File: src/rtl/pipe_hazard_stage_pkg.sv
// Shared constants for the PipeCPU ID/EX hazard stage: datapath widths,
// control-bundle field offsets and the operand forward-select encoding.
package pipe_hazard_stage_pkg;

  localparam int PIPE_WIDTH     = 32;
  localparam int PIPE_REG_BITS  = 5;
  localparam int PIPE_CTRL_BITS = 16;

  localparam logic [PIPE_REG_BITS-1:0] ZERO_REG = '0;

  // Field layout of the opaque control bundle; decoded only in EX.
  localparam int CTRL_ALU_OP_LSB  = 0;
  localparam int CTRL_ALU_OP_BITS = 4;
  localparam int CTRL_ALU_SRC     = 4;
  localparam int CTRL_MEM_WRITE   = 5;
  localparam int CTRL_BRANCH      = 6;
  localparam int CTRL_JUMP        = 7;

  typedef enum logic [1:0] {
    FWD_REG = 2'd0,
    FWD_MEM = 2'd1,
    FWD_WB  = 2'd2
  } fwd_sel_e;

endpackage

File: src/rtl/pipe_forward_mux.sv
// One EX operand bypass: picks EX/MEM, then MEM/WB, then the stored
// register-file value; register zero is never bypassed.
module pipe_forward_mux
  import pipe_hazard_stage_pkg::*;
#(
  parameter int WIDTH    = PIPE_WIDTH,
  parameter int REG_BITS = PIPE_REG_BITS
) (
  input  logic [REG_BITS-1:0] spec,
  input  logic [WIDTH-1:0]    reg_data,
  input  logic                mem_reg_write,
  input  logic [REG_BITS-1:0] mem_dest,
  input  logic [WIDTH-1:0]    mem_result,
  input  logic                wb_reg_write,
  input  logic [REG_BITS-1:0] wb_dest,
  input  logic [WIDTH-1:0]    wb_result,
  output logic [WIDTH-1:0]    value
);

  fwd_sel_e sel;

  // The younger EX/MEM producer takes precedence over MEM/WB.
  always_comb begin
    sel = FWD_REG;
    if (spec != '0 && mem_reg_write && mem_dest == spec) begin
      sel = FWD_MEM;
    end else if (spec != '0 && wb_reg_write && wb_dest == spec) begin
      sel = FWD_WB;
    end
  end

  always_comb begin
    value = reg_data;
    case (sel)
      FWD_MEM: value = mem_result;
      FWD_WB:  value = wb_result;
      default: value = reg_data;
    endcase
  end

endmodule

File: src/rtl/pipe_hazard_stage.sv
// PipeCPU ID/EX register with load-use interlock and EX operand forwarding.
// Define PIPE_ID_BYPASS_EN for a read-before-write register file (WB bypass at capture).
module pipe_hazard_stage
  import pipe_hazard_stage_pkg::*;
#(
  parameter int WIDTH     = PIPE_WIDTH,
  parameter int REG_BITS  = PIPE_REG_BITS,
  parameter int CTRL_BITS = PIPE_CTRL_BITS
) (
  input  logic                 clk,
  input  logic                 reset,
  input  logic                 id_valid,
  input  logic [REG_BITS-1:0]  id_rs,
  input  logic [REG_BITS-1:0]  id_rt,
  input  logic                 id_use_rs,
  input  logic                 id_use_rt,
  input  logic [WIDTH-1:0]     id_rs_data,
  input  logic [WIDTH-1:0]     id_rt_data,
  input  logic [WIDTH-1:0]     id_imm,
  input  logic [REG_BITS-1:0]  id_dest,
  input  logic                 id_reg_write,
  input  logic                 id_mem_read,
  input  logic [CTRL_BITS-1:0] id_ctrl,
  input  logic                 flush,
  input  logic                 mem_reg_write,
  input  logic [REG_BITS-1:0]  mem_dest,
  input  logic [WIDTH-1:0]     mem_result,
  input  logic                 wb_reg_write,
  input  logic [REG_BITS-1:0]  wb_dest,
  input  logic [WIDTH-1:0]     wb_result,
  output logic                 stall,
  output logic                 ex_valid,
  output logic [WIDTH-1:0]     ex_a,
  output logic [WIDTH-1:0]     ex_b,
  output logic [WIDTH-1:0]     ex_imm,
  output logic [REG_BITS-1:0]  ex_dest,
  output logic                 ex_reg_write,
  output logic                 ex_mem_read,
  output logic [CTRL_BITS-1:0] ex_ctrl
);

  logic [REG_BITS-1:0] ex_rs;
  logic [REG_BITS-1:0] ex_rt;
  logic [WIDTH-1:0]    ex_rs_data;
  logic [WIDTH-1:0]    ex_rt_data;
  logic [WIDTH-1:0]    cap_rs_data;
  logic [WIDTH-1:0]    cap_rt_data;
  logic                load_use;

  // A load in EX whose result ID needs cannot be bypassed yet: hold ID one cycle.
  assign load_use = id_valid & ex_valid & ex_mem_read & (ex_dest != '0) &
                    ((id_use_rs & (id_rs == ex_dest)) | (id_use_rt & (id_rt == ex_dest)));
  assign stall    = load_use & ~flush & ~reset;

`ifdef PIPE_ID_BYPASS_EN
  assign cap_rs_data = (wb_reg_write && wb_dest == id_rs && id_rs != '0) ? wb_result : id_rs_data;
  assign cap_rt_data = (wb_reg_write && wb_dest == id_rt && id_rt != '0) ? wb_result : id_rt_data;
`else
  assign cap_rs_data = id_rs_data;
  assign cap_rt_data = id_rt_data;
`endif

  // Bubbles clear only the fields that can change architectural state.
  always_ff @(posedge clk or posedge reset) begin
    if (reset) begin
      ex_valid     <= 1'b0;
      ex_rs        <= '0;
      ex_rt        <= '0;
      ex_rs_data   <= '0;
      ex_rt_data   <= '0;
      ex_imm       <= '0;
      ex_dest      <= '0;
      ex_reg_write <= 1'b0;
      ex_mem_read  <= 1'b0;
      ex_ctrl      <= '0;
    end else if (flush || stall) begin
      ex_valid     <= 1'b0;
      ex_dest      <= '0;
      ex_reg_write <= 1'b0;
      ex_mem_read  <= 1'b0;
      ex_ctrl      <= '0;
    end else begin
      ex_valid     <= id_valid;
      ex_rs        <= id_rs;
      ex_rt        <= id_rt;
      ex_rs_data   <= cap_rs_data;
      ex_rt_data   <= cap_rt_data;
      ex_imm       <= id_imm;
      ex_dest      <= id_valid ? id_dest : '0;
      ex_reg_write <= id_valid & id_reg_write;
      ex_mem_read  <= id_valid & id_mem_read;
      ex_ctrl      <= id_valid ? id_ctrl : '0;
    end
  end

  pipe_forward_mux #(.WIDTH(WIDTH), .REG_BITS(REG_BITS)) u_fwd_a (
    .spec          (ex_rs),
    .reg_data      (ex_rs_data),
    .mem_reg_write (mem_reg_write),
    .mem_dest      (mem_dest),
    .mem_result    (mem_result),
    .wb_reg_write  (wb_reg_write),
    .wb_dest       (wb_dest),
    .wb_result     (wb_result),
    .value         (ex_a)
  );

  pipe_forward_mux #(.WIDTH(WIDTH), .REG_BITS(REG_BITS)) u_fwd_b (
    .spec          (ex_rt),
    .reg_data      (ex_rt_data),
    .mem_reg_write (mem_reg_write),
    .mem_dest      (mem_dest),
    .mem_result    (mem_result),
    .wb_reg_write  (wb_reg_write),
    .wb_dest       (wb_dest),
    .wb_result     (wb_result),
    .value         (ex_b)
  );

endmodule

File: config.mk
export PLATFORM = ihp-sg13g2
export DESIGN_NAME = pipe_hazard_stage
export DESIGN_NICKNAME = d
export VERILOG_FILES = /design/src/rtl/pipe_hazard_stage_pkg.sv /design/src/rtl/pipe_forward_mux.sv /design/src/rtl/pipe_hazard_stage.sv
export SDC_FILE = /design/constraint.sdc
export NUM_CORES = 1
export LEC_CHECK = 0
export BUFFER_PORTS_ARGS = -buffer_cell sg13g2_buf_4
export CORE_ASPECT_RATIO = 1.1
export CORE_MARGIN = 18
export CORE_UTILIZATION = 44
export DETAILED_ROUTE_END_ITERATION = 10
export PLACE_DENSITY = 0.78
export REMOVE_ABC_BUFFERS = 1
export SLEW_MARGIN = 15
export SYNTH_ARGS = -nofsm -noshare
export SYNTH_HDL_FRONTEND = slang
export SYNTH_SLANG_ARGS = --single-unit
File: constraint.sdc
create_clock -name clk -period 3.1 [get_ports clk]
set_input_delay 0 -clock clk [delete_from_list [all_inputs] [get_ports clk]]
set_output_delay 0 -clock clk [all_outputs]
set_load 0.005 [all_outputs]
==> results of run 1 <==
worst min-delay path by stage:
| stage | end | from | cells after the start |
|---|---|---|---|
| after global routing | ex_dest[1] | reset | 3 |
| after CTS | ex_dest[3] | reset | 3 |
| final | ex_dest[1] | reset | 3 |
| after floorplan | ex_a[0] | mem_result[0] | 1 |
| after global placement | ex_ctrl[7] | id_ctrl[7] | 3 |
| after detailed placement | ex_ctrl[6] | id_ctrl[6] | 3 |
synth_stat cells (2+ instances only):
| master | count |
|---|---|
| mux2_2 | 6 |
| xor2_1 | 24 |
| nand4_1 | 4 |
| xnor2_1 | 6 |
| mux2_1 | 228 |
| buf_2 | 6 |
| nor4_2 | 2 |
| inv_1 | 26 |
| and2_1 | 2 |
| buf_16 | 5 |
| nor4_1 | 6 |
| buf_1 | 7 |
| dfrbpq_1 | 130 |
| nand2b_1 | 2 |
| buf_4 | 6 |
| o21ai_1 | 3 |
| nor2_1 | 24 |
| buf_8 | 7 |
power by group through the flow:
| stage | clock [mW] | combinational, mW | sequential (mW) |
|---|---|---|---|
| final | 2.16 | 0.823 | 2.48 |
| after global placement | 0 | 0.675 | 2.48 |
| after floorplan | 0 | 0.367 | 2.47 |
| after detailed placement | 0 | 0.689 | 2.48 |
| after global routing | 2.25 | 0.868 | 2.49 |
| after CTS | 2.14 | 0.803 | 2.47 |
layer usage:
metal	vias to the layer above	routed length, um	part of all wire, %
Metal5	-	31	0.081
Metal4	6	966	2.5
Metal3	172	16500	43
Metal2	2946	20900	54
Metal1	2950	-	-
kinds of logic (layout without fill, tap and decap cells):
kind of cell / Yosys count / count (layout)
compound gates: 4 / 4
mux: 234 / 234
buf+inv: 57 / 606
xor+xnor: 30 / 30
flops: 130 / 130
simple gates: 43 / 43
sequential cells by signal (all words and copies together), names as in the netlist:
register	count
ex_mem_read	1
ex_rt	5
ex_dest	5
ex_valid	1
ex_rs	5
ex_rt_data	32
ex_ctrl	16
ex_rs_data	32
ex_imm	32
ex_reg_write	1
metrics by stage:
stage	area, um^2	util (%)	hold slack (ns)	setup WS (ns)	power, mW
final	20600	74.9	0.161	0.811	5.46
after global routing	20600	74.9	0.147	0.632	5.60
after CTS	20600	74.9	0.0991	0.981	5.41
after detailed placement	17000	61.6	0.149	1.01	3.17
after global placement	17000	61.6	0.146	1.11	3.16
after floorplan	11600	-	0.0818	-3.97	2.84
worst register-to-register path: cells and delay by family, from the launching register on:
kind            cells  stage delay [ns]
compound gates      2             0.79
xor+xnor            1             0.11
buf+inv             2             0.56
flops               1             0.26
mux                 1             0.23
simple gates        1             0.21
cells in the final DEF, fill, tap and decap left out:
cell type	count
nor2_1	24
inv_1	28
nand2b_1	2
xor2_1	24
mux2_1	228
nor2b_2	1
nand4_1	4
dfrbpq_1	130
and2_1	2
buf_8	34
dlygate4sd3_1	132
and4_1	1
mux2_2	6
buf_1	60
a22oi_1	1
nor4_1	6
buf_16	16
buf_4	332
or4_1	1
xnor2_1	6
buf_2	4
o21ai_1	3
nor4_2	2
final cells by class:
| type | instances | share of cell area [%] |
|---|---|---|
| Timing Repair Buffer | 529 | 36.2 |
| Multi-Input combinational cell | 311 | 24.9 |
| Clock inverter | 2 | 0.0528 |
| Inverter | 26 | 0.686 |
| Sequential cell | 130 | 30.9 |
| Clock buffer | 49 | 7.29 |
timing repair:
item	4_1_cts	5_1_grt
setup buffers	0	0
hold endpoints to repair	130	0
endpoints found under the setup margin	0	0
hold buffers	132	0
==> results.yml, run 1 <==
hold_path:
  holdCritPathClass: "in -> async"
route:
  postRouteWirelength_um: 38300
  ant_nets: 0
  firstDrtPassIters: 4
  via_count: 6074
  dr.first_iter.drc_count: 368
  wl_per_cell_um: 36.6
  drc: 0
  avgViaCountPerCell: 5.80
synthesis:
  ys.warnings.count: 1
  synth_top_area_share_pct: 52.1
  synthTopCellsByArea: "dfrbpq_1 (52%), mux2_1 (34%), xor2_1 (2.8%)"
  synth_comb_area_leader: "multiplexers"
  muxShareOfSynthArea_pct: 34.8
  synth_simple_gate_area_share_pct: 3.31
  yosysSeqAreaShare_pct: 52.1
  synth_area_mm2: 0.0122
  ys_ff_latch: 130
  synth-xor-area-share_pct: 3.56
  synth-compound-area-share_pct: 0.311
  avgSynthCellArea_um2: 24.6
  yosysTopAreaCell: "dfrbpq_1"
  synth_flop_cell: "dfrbpq_1"
  netlist-cell-type-count: 22
  syn_inst: 498
global_routing:
  antenna_found_initial: 0
  busiest_layer: "Metal2"
  grt_max_degree: 17
  grt_use_metal2_pct: 32.1
  grt_use_metal3_pct: 18.4
  grt_pass1_wl_um: 56300
  grt_usage_pct: 12.3
  grt_overflow: 0
  grt_pass1_vias: 6594
  grtUsagemetal4_pct: 0.508
run_status:
  status: "finished, violations left"
  violations: "max-fanout violations"
run:
  maxCapViolations: 0
power:
  swShare_pct: 17.7
  comb_power_share_pct: 15.1
  clock_power_share_pct: 39.6
  switchingPower_uw: 964
  ir_drop_uv: 5830
  p_int_mw: 4.50
  p_per_area_mw_per_mm2: 265
  p_leak_nw: 703
  sequentialPowerShare_pct: 45.3
critical_path:
  r2r_slack_ns: 0.81
  slowest_delay_ns: 0.60
  cp_slowest_cell: "o21ai_1"
  worstSetupEndpoint: "ex_imm[12]"
  required_ns: 3.34
  critical_path.top_delay_family: "compound AO/OA/AOI/OAI gates"
  critPathCaptureType: "flip-flop"
  r2r_end: "ex_imm[12]"
  worstPathCellList: "xor2_1 -> nor4_2 -> a22oi_1 -> o21ai_1 -> buf_2 -> buf_1 -> mux2_1"
  worstPathArrival_ns: 2.53
  rr_startpoint: "ex_dest[1]"
  path_class: "reg -> reg"
  ff2ff_path_depth: 7
  path_max_fanout: 8
  startpoint_type: "flip-flop"
  path_buf_inv: 2
  startpoint: "ex_dest[1]"
  crit_cells: 7
clock_network:
  cts_sinks: 130
  htree_levels: 5
  cts_buffer_depth: 3
  insertion_delay_ns: 0.37
  path_clk_slew_ns: 0.03
  numCtsBuffers: 49
  cts_tree: "built"
  cts_root_buf: "buf_8"
  cts_resized: 0
timing:
  skew_ns: 0.00805
  setup_violations: 0
  slew_viol_final: 0
  worstMarginPinSlew_ns: 0.704
  drv_fanout: 1
  period_share_pct: 73.8
  rsz0062_at_grt: "no"
  hold_viol_final: 0
  finalSetupTns_ns: 0
  max_freq_mhz: 437
  fin_crit_ns: 2.29
  slew-limit-headroom_pct: 71.9
final_layout:
  n_antenna_cell: 0
  multiInputGateArea_mm2: 0.00513
  stdcell_count: 1047
  area.sequential_mm2: 0.00637
  drive_gt1_share_pct: 37.7
  finalNetCount: 1258
  area_growth_pct: 68.7
  fillers: 953
floorplan:
  dieArea_mm2: 0.0411
  n_tap_cell: 0
  core_area_mm2: 0.0275
  die_x_um: 195
  rows: 46
  die_h_um: 211
  initial_core_util_pct: 44.4
  ioPinCount: 332
placed_design:
  place_congestion: 0.639
  place.port_buffers: 331
  dp_hpwl_um: 26800
  placed_cells: 864
Note: power is estimated with default switching activity, not from simulation.
==> run 2, diff against run 1 <==
Settings changed: ABC_AREA from default to 1, CORE_UTILIZATION 44 to 45, PLACE_DENSITY 0.78 to 0.75.
Clock period 3.1 ns to 2.15 ns, I/O delays scaled along.
==> results.yml, run 2 <==
synthesis:
  ys.warnings.count: 1
  yosys-top-cells-count: "nand3_1 (306), nand2_1 (268), dfrbpq_1 (130)"
  yosysTopAreaCell: "dfrbpq_1"
  synthTopCellsByArea: "dfrbpq_1 (47%), nand3_1 (21%), nand2_1 (14%)"
  ys_ff_latch: 130
  avgSynthCellArea_um2: 14.6
  synth_top_area_share_pct: 47.3
  synth_flop_cell: "dfrbpq_1"
  syn_inst: 921
  netlist-cell-type-count: 24
  yosysMostFrequentCell: "nand3_1"
  synth_area_mm2: 0.0135
  yosysSeqAreaShare_pct: 47.3
global_routing:
  grt_pass1_wl_um: 66900
  busiest_layer: "Metal2"
  grt_overflow: 0
  grt_use_metal2_pct: 34.9
  grt_pass1_vias: 8878
  grt_use_metal3_pct: 19.8
  grt_usage_pct: 13.4
  grt_max_degree: 17
  antenna_found_initial: 0
  grtUsagemetal4_pct: 0.470
power:
  p_per_area_mw_per_mm2: 353
  swShare_pct: 18.5
  p_total_mw: 7.78
  p_leak_nw: 697
  clock_power_share_pct: 40.0
  switchingPower_mw: 1.44
  ir_drop_uv: 6850
  comb_power_share_pct: 14.4
  p_int_mw: 6.34
  sequentialPowerShare_pct: 45.6
critical_path:
  slowest_delay_ns: 0.20
  path_class: "reg -> out"
  path_buf_inv: 5
  r2r_slack_ns: 0.42
  cp_slowest_cell: "buf_1"
  critical_path.top_delay_family: "buffers and inverters"
  startpoint_type: "flip-flop"
  worstPathArrival_ns: 1.95
  required_ns: 2.15
  path_max_fanout: 8
  worstPathCellList: "inv_1 -> nand2_1 -> nor3_1 -> nor2_1 -> nand2_2 -> buf_1 -> buf_2 -> buf_1 -> nand3_1 -> nand3_1 -> buf_4"
  critPathCaptureType: "primary output"
final_layout:
  area_growth_pct: 63.4
  final_common_cell: "buf_4"
  biggestRegsByFlops: "ex_imm (32), ex_rs_data (32), ex_rt_data (32)"
  finalNetCount: 1717
  drive_gt1_share_pct: 29.0
  multiInputGateArea_mm2: 0.00595
  fillers: 1206
  area.sequential_mm2: 0.00637
  n_antenna_cell: 0
  layout_common_cells: "buf_4 (332), nand3_1 (306), nand2_1 (268)"
route:
  drc: 0
  dr.first_iter.drc_count: 573
  avgViaCountPerCell: 5.83
  postRouteWirelength_um: 45000
  wl_per_cell_um: 29.9
  via_count: 8784
  ant_nets: 0
  firstDrtPassIters: 4
floorplan:
  core_area_mm2: 0.0292
  n_tap_cell: 0
  initial_core_util_pct: 46.1
  die_x_um: 201
  dieArea_mm2: 0.0437
  ioPinCount: 332
  die_h_um: 217
  rows: 47
timing:
  setup_violations: 0
  slew_viol_final: 0
  skew_ns: 0.00470
  slew-limit-headroom_pct: 85.3
  period_share_pct: 90.6
  rsz0062_at_grt: "no"
  fin_crit_ns: 1.95
  holdWs_ns: 0.110
  drv_fanout: 1
  max_freq_mhz: 513
  worstMarginPinSlew_ns: 0.368
  hold_viol_final: 0
clock_network:
  cts_sinks: 130
  path_clk_slew_ns: 0.02
  insertion_delay_ns: 0.36
  cts_buffer_depth: 3
  cts_tree: "built"
  htree_levels: 5
  numCtsBuffers: 49
  cts_root_buf: "buf_8"
run:
  maxCapViolations: 0
placed_design:
  place_congestion: 0.626
  place.port_buffers: 331
  dp_hpwl_um: 32200
hold_path:
  holdCritPathClass: "in -> async"
run_status:
  violations: "max-fanout violations"
  status: "finished, violations left"
## run 2: cell type report
type	instances	area share, %
timing repair buffer	604	36.5
sequential	130	28.9
clock inverter	2	0.0494
multi-input combinational	695	27.0
inverter	26	0.676
clock buffer	49	6.83
## run 2: per-layer routing
metal	vias up	wire length, um	share of wire [%]
Metal4	6	2270	5.0
Metal5	-	34	0.076
Metal1	4329	-	-
Metal3	352	18900	42
Metal2	4097	23800	53
## run 2: power groups by stage
stage               Combinational, mW  Clock [mW]  Sequential (mW)
global route                     1.20        3.25             3.56
detailed placement              0.925           0             3.56
floorplan                       0.329           0             3.56
finish                           1.12        3.11             3.55
global placement                0.914           0             3.56
CTS                              1.09        3.11             3.54
## run 2: repair_timing
item                                   CTS  global route
setup buffers                            0             6
endpoints found under the hold margin  130             0
setup endpoints to repair                0             9
resized for setup                        0             1
hold buffers                           137             0
## run 2: worst register-to-register path, stage by stage, from the launching register on
cell	delay (ns)
dfrbpq_1	0.24
inv_1	0.06
nand2_1	0.06
nand2_1	0.07
nor2_1	0.08
nand3_1	0.11
nand2_1	0.06
nand2_2	0.13
buf_1	0.17
buf_1	0.15
buf_1	0.15
buf_1	0.17
nand3_1	0.08
nand2_1	0.07
## run 2: path summary, 6_finish.rpt
path / from / to / cells after the start
min in group clk: id_valid / ex_valid / 7
min reg2reg: ex_rt_data[4] / ex_rt_data[4] / 2
max: ex_rs[1] / ex_a[14] / 11
max in group asynchronous: reset / ex_rs_data[4] / 7
max reg2reg: ex_dest[1] / ex_imm[16] / 13
min: reset / ex_rs_data[3] / 3
## run 2: per-stage QoR
stage / setup WS, ns / instance area (um^2) / utilization [%] / instances / TNS (ns)
5_1_grt: 0.0172 / 22000 / 75.3 / 1506 / 0
4_1_cts: 0.157 / 22000 / 75.1 / 1500 / 0
3_3_place_gp: 0.590 / 18200 / 62.3 / 1312 / 0
6_report: 0.202 / 22000 / 75.3 / 1506 / 0
3_5_place_dp: 0.592 / 18200 / 62.3 / 1312 / 0
2_1_floorplan: -2.36 / 12500 / - / 851 / -326.38
## run 2: cells by family after synthesis
group,Yosys count,share of synthesized area [%]
AND/OR/NAND/NOR,675,42.3
flip-flops,130,47.3
AO/OA/AOI/OAI,8,0.552
XOR/XNOR,12,1.29
buffers and inverters,96,8.60
==> run 3, diff against run 2 <==
Settings changed: PLACE_DENSITY 0.75 to default, PLACE_DENSITY_LB_ADDON from default to 0.15.
Clock period 2.15 ns to 1.7 ns, I/O delays scaled along.
==> results.yml, run 3 (synthesis gave the netlist of run 2 again) <==
hold_path:
  holdPathEnd: "ex_valid"
  hold_start: "flush"
  holdPathStages: 5
  holdCritPathClass: "in -> reg"
final_layout:
  area_growth_pct: 65.6
  fin_util_pct: 76.3
  n_antenna_cell: 0
  area.sequential_mm2: 0.00639
  fillers: 1203
  finalNetCount: 1722
  multiInputGateArea_mm2: 0.00596
  drive_gt1_share_pct: 32.6
  final_common_cell: "buf_4"
  stdcell_count: 1511
  layout_common_cells: "buf_4 (345), nand3_1 (306), nand2_1 (268)"
  fin_area_mm2: 0.0223
  biggestRegsByFlops: "ex_imm (32), ex_rs_data (32), ex_rt_data (32)"
route:
  metal3_length_um: 17700
  avgViaCountPerCell: 5.70
  firstDrtPassIters: 4
  dr.first_iter.drc_count: 514
  wl_metal4_um: 2410
  wl_metal2_um: 23300
  wl_per_cell_um: 28.7
  via_count: 8618
  ant_nets: 0
  drc: 0
  postRouteWirelength_um: 43400
critical_path:
  ff2ff_path_depth: 12
  required_ns: 1.95
  path_class: "in -> reg"
  r2r_slack_ns: 0.13
  worstPathArrival_ns: 1.83
  startpoint_type: "input port"
  r2r_end: "ex_ctrl[14]"
  critPathCaptureType: "flip-flop"
  rr_startpoint: "ex_dest[1]"
  path_max_fanout: 7
clock_network:
  htree_levels: 5
  path_clk_slew_ns: 0.03
  cts_root_buf: "buf_8"
  insertion_delay_ns: 0.37
  cts_sinks: 130
  cts_buffer_depth: 3
  cts_tree: "built"
  numCtsBuffers: 49
power:
  p_total_mw: 9.83
  p_leak_nw: 683
  p_per_area_mw_per_mm2: 440
  ir_drop_uv: 27900
run_status:
  status: "finished, violations left"
  violations: "max-fanout violations"
placed_design:
  placed_cells: 1315
  dp_hpwl_um: 32100
  place_area_mm2: 0.0183
  place_congestion: 0.586
  place_ws_ns: 0.241
  place.port_buffers: 331
timing:
  setup_violations: 0
  worstMarginPinSlew_ns: 0.260
  slew_viol_final: 0
  skew_ns: 0.00837
  drv_fanout: 1
  fin_ws_ns: 0.113
  period_share_pct: 93.4
  fin_crit_ns: 1.59
  holdWs_ns: 0.0501
  max_freq_mhz: 630
  slew-limit-headroom_pct: 89.6
  finalSetupTns_ns: 0
  hold_viol_final: 0
global_routing:
  grt_max_degree: 17
  grt_pass1_wl_um: 65500
  grt_pass1_vias: 8914
  grt_overflow: 0
  grt_usage_pct: 13.0
  antenna_found_initial: 0
floorplan:
  die_x_um: 201
  n_tap_cell: 0
  dieArea_mm2: 0.0437
  rows: 47
  initial_core_util_pct: 46.1
  core_area_mm2: 0.0292
  die_h_um: 217
  ioPinCount: 332
run:
  maxCapViolations: 0
run 3: cell types whose count changed in the layout (fill, tap and decap cells not counted), moves of 2 or more:
cell and change:
buf_1 -37, buf_2 +25, buf_4 +13, buf_8 +5
dfrbpq_1 -10, dfrbpq_2 +10, inv_1 -2, inv_4 +3
run 3: how the worst max path moves through the flow:
stage | from | to | cells after the start
2_1_floorplan | reset | ex_imm[10] | 7
3_3_place_gp | ex_rt[3] | ex_b[17] | 11
3_5_place_dp | ex_rt[3] | ex_b[3] | 11
4_1_cts | ex_rs[1] | ex_a[2] | 11
5_1_grt | ex_rt[1] | ex_b[11] | 11
6_report | reset | ex_ctrl[14] | 11
run 3: critical path: stages:
cell and delay (ns):
dlygate4sd3_1 0.37, buf_4 0.08, inv_1 0.15, nand4_1 0.21, a21oi_1 0.12, nand2_2 0.12, buf_4 0.12, nand2_2 0.06
buf_1 0.16, nor2b_1 0.05, dlygate4sd3_1 0.39
run 3: where the power goes:
part / internal, mW / total (mW) / switching (mW)
Combinational: 0.865 / 1.41 / 0.546
Clock: 2.79 / 3.93 / 1.14
Sequential: 4.38 / 4.49 / 0.111
run 3: metal layers:
| layer | track usage [%] | part of all wire, % | up-vias |
|---|---|---|---|
| Metal5 | 0 | 0 | - |
| Metal4 | 1.02 | 5.6 | 0 |
| Metal3 | 19.1 | 41 | 299 |
| Metal2 | 33.5 | 54 | 3984 |
| Metal1 | - | - | 4335 |
run 3: repair_timing:
| action | CTS | global route |
|---|---|---|
| endpoints found under the setup margin | 42 | 65 |
| pin swaps | 1 | 1 |
| gates cloned | 0 | 0 |
| endpoints found under the hold margin | 131 | 0 |
| gates resized for setup | 10 | 56 |
| hold buffers | 136 | 0 |
| setup buffers | 2 | 7 |
run 3: final cells by class:
cell class,instances,area share (%)
Inverter,26,0.732
Clock inverter,2,0.0488
Timing Repair Buffer,609,37.2
Sequential cell,130,28.6
Clock buffer,49,6.74
Multi-Input combinational cell,695,26.7
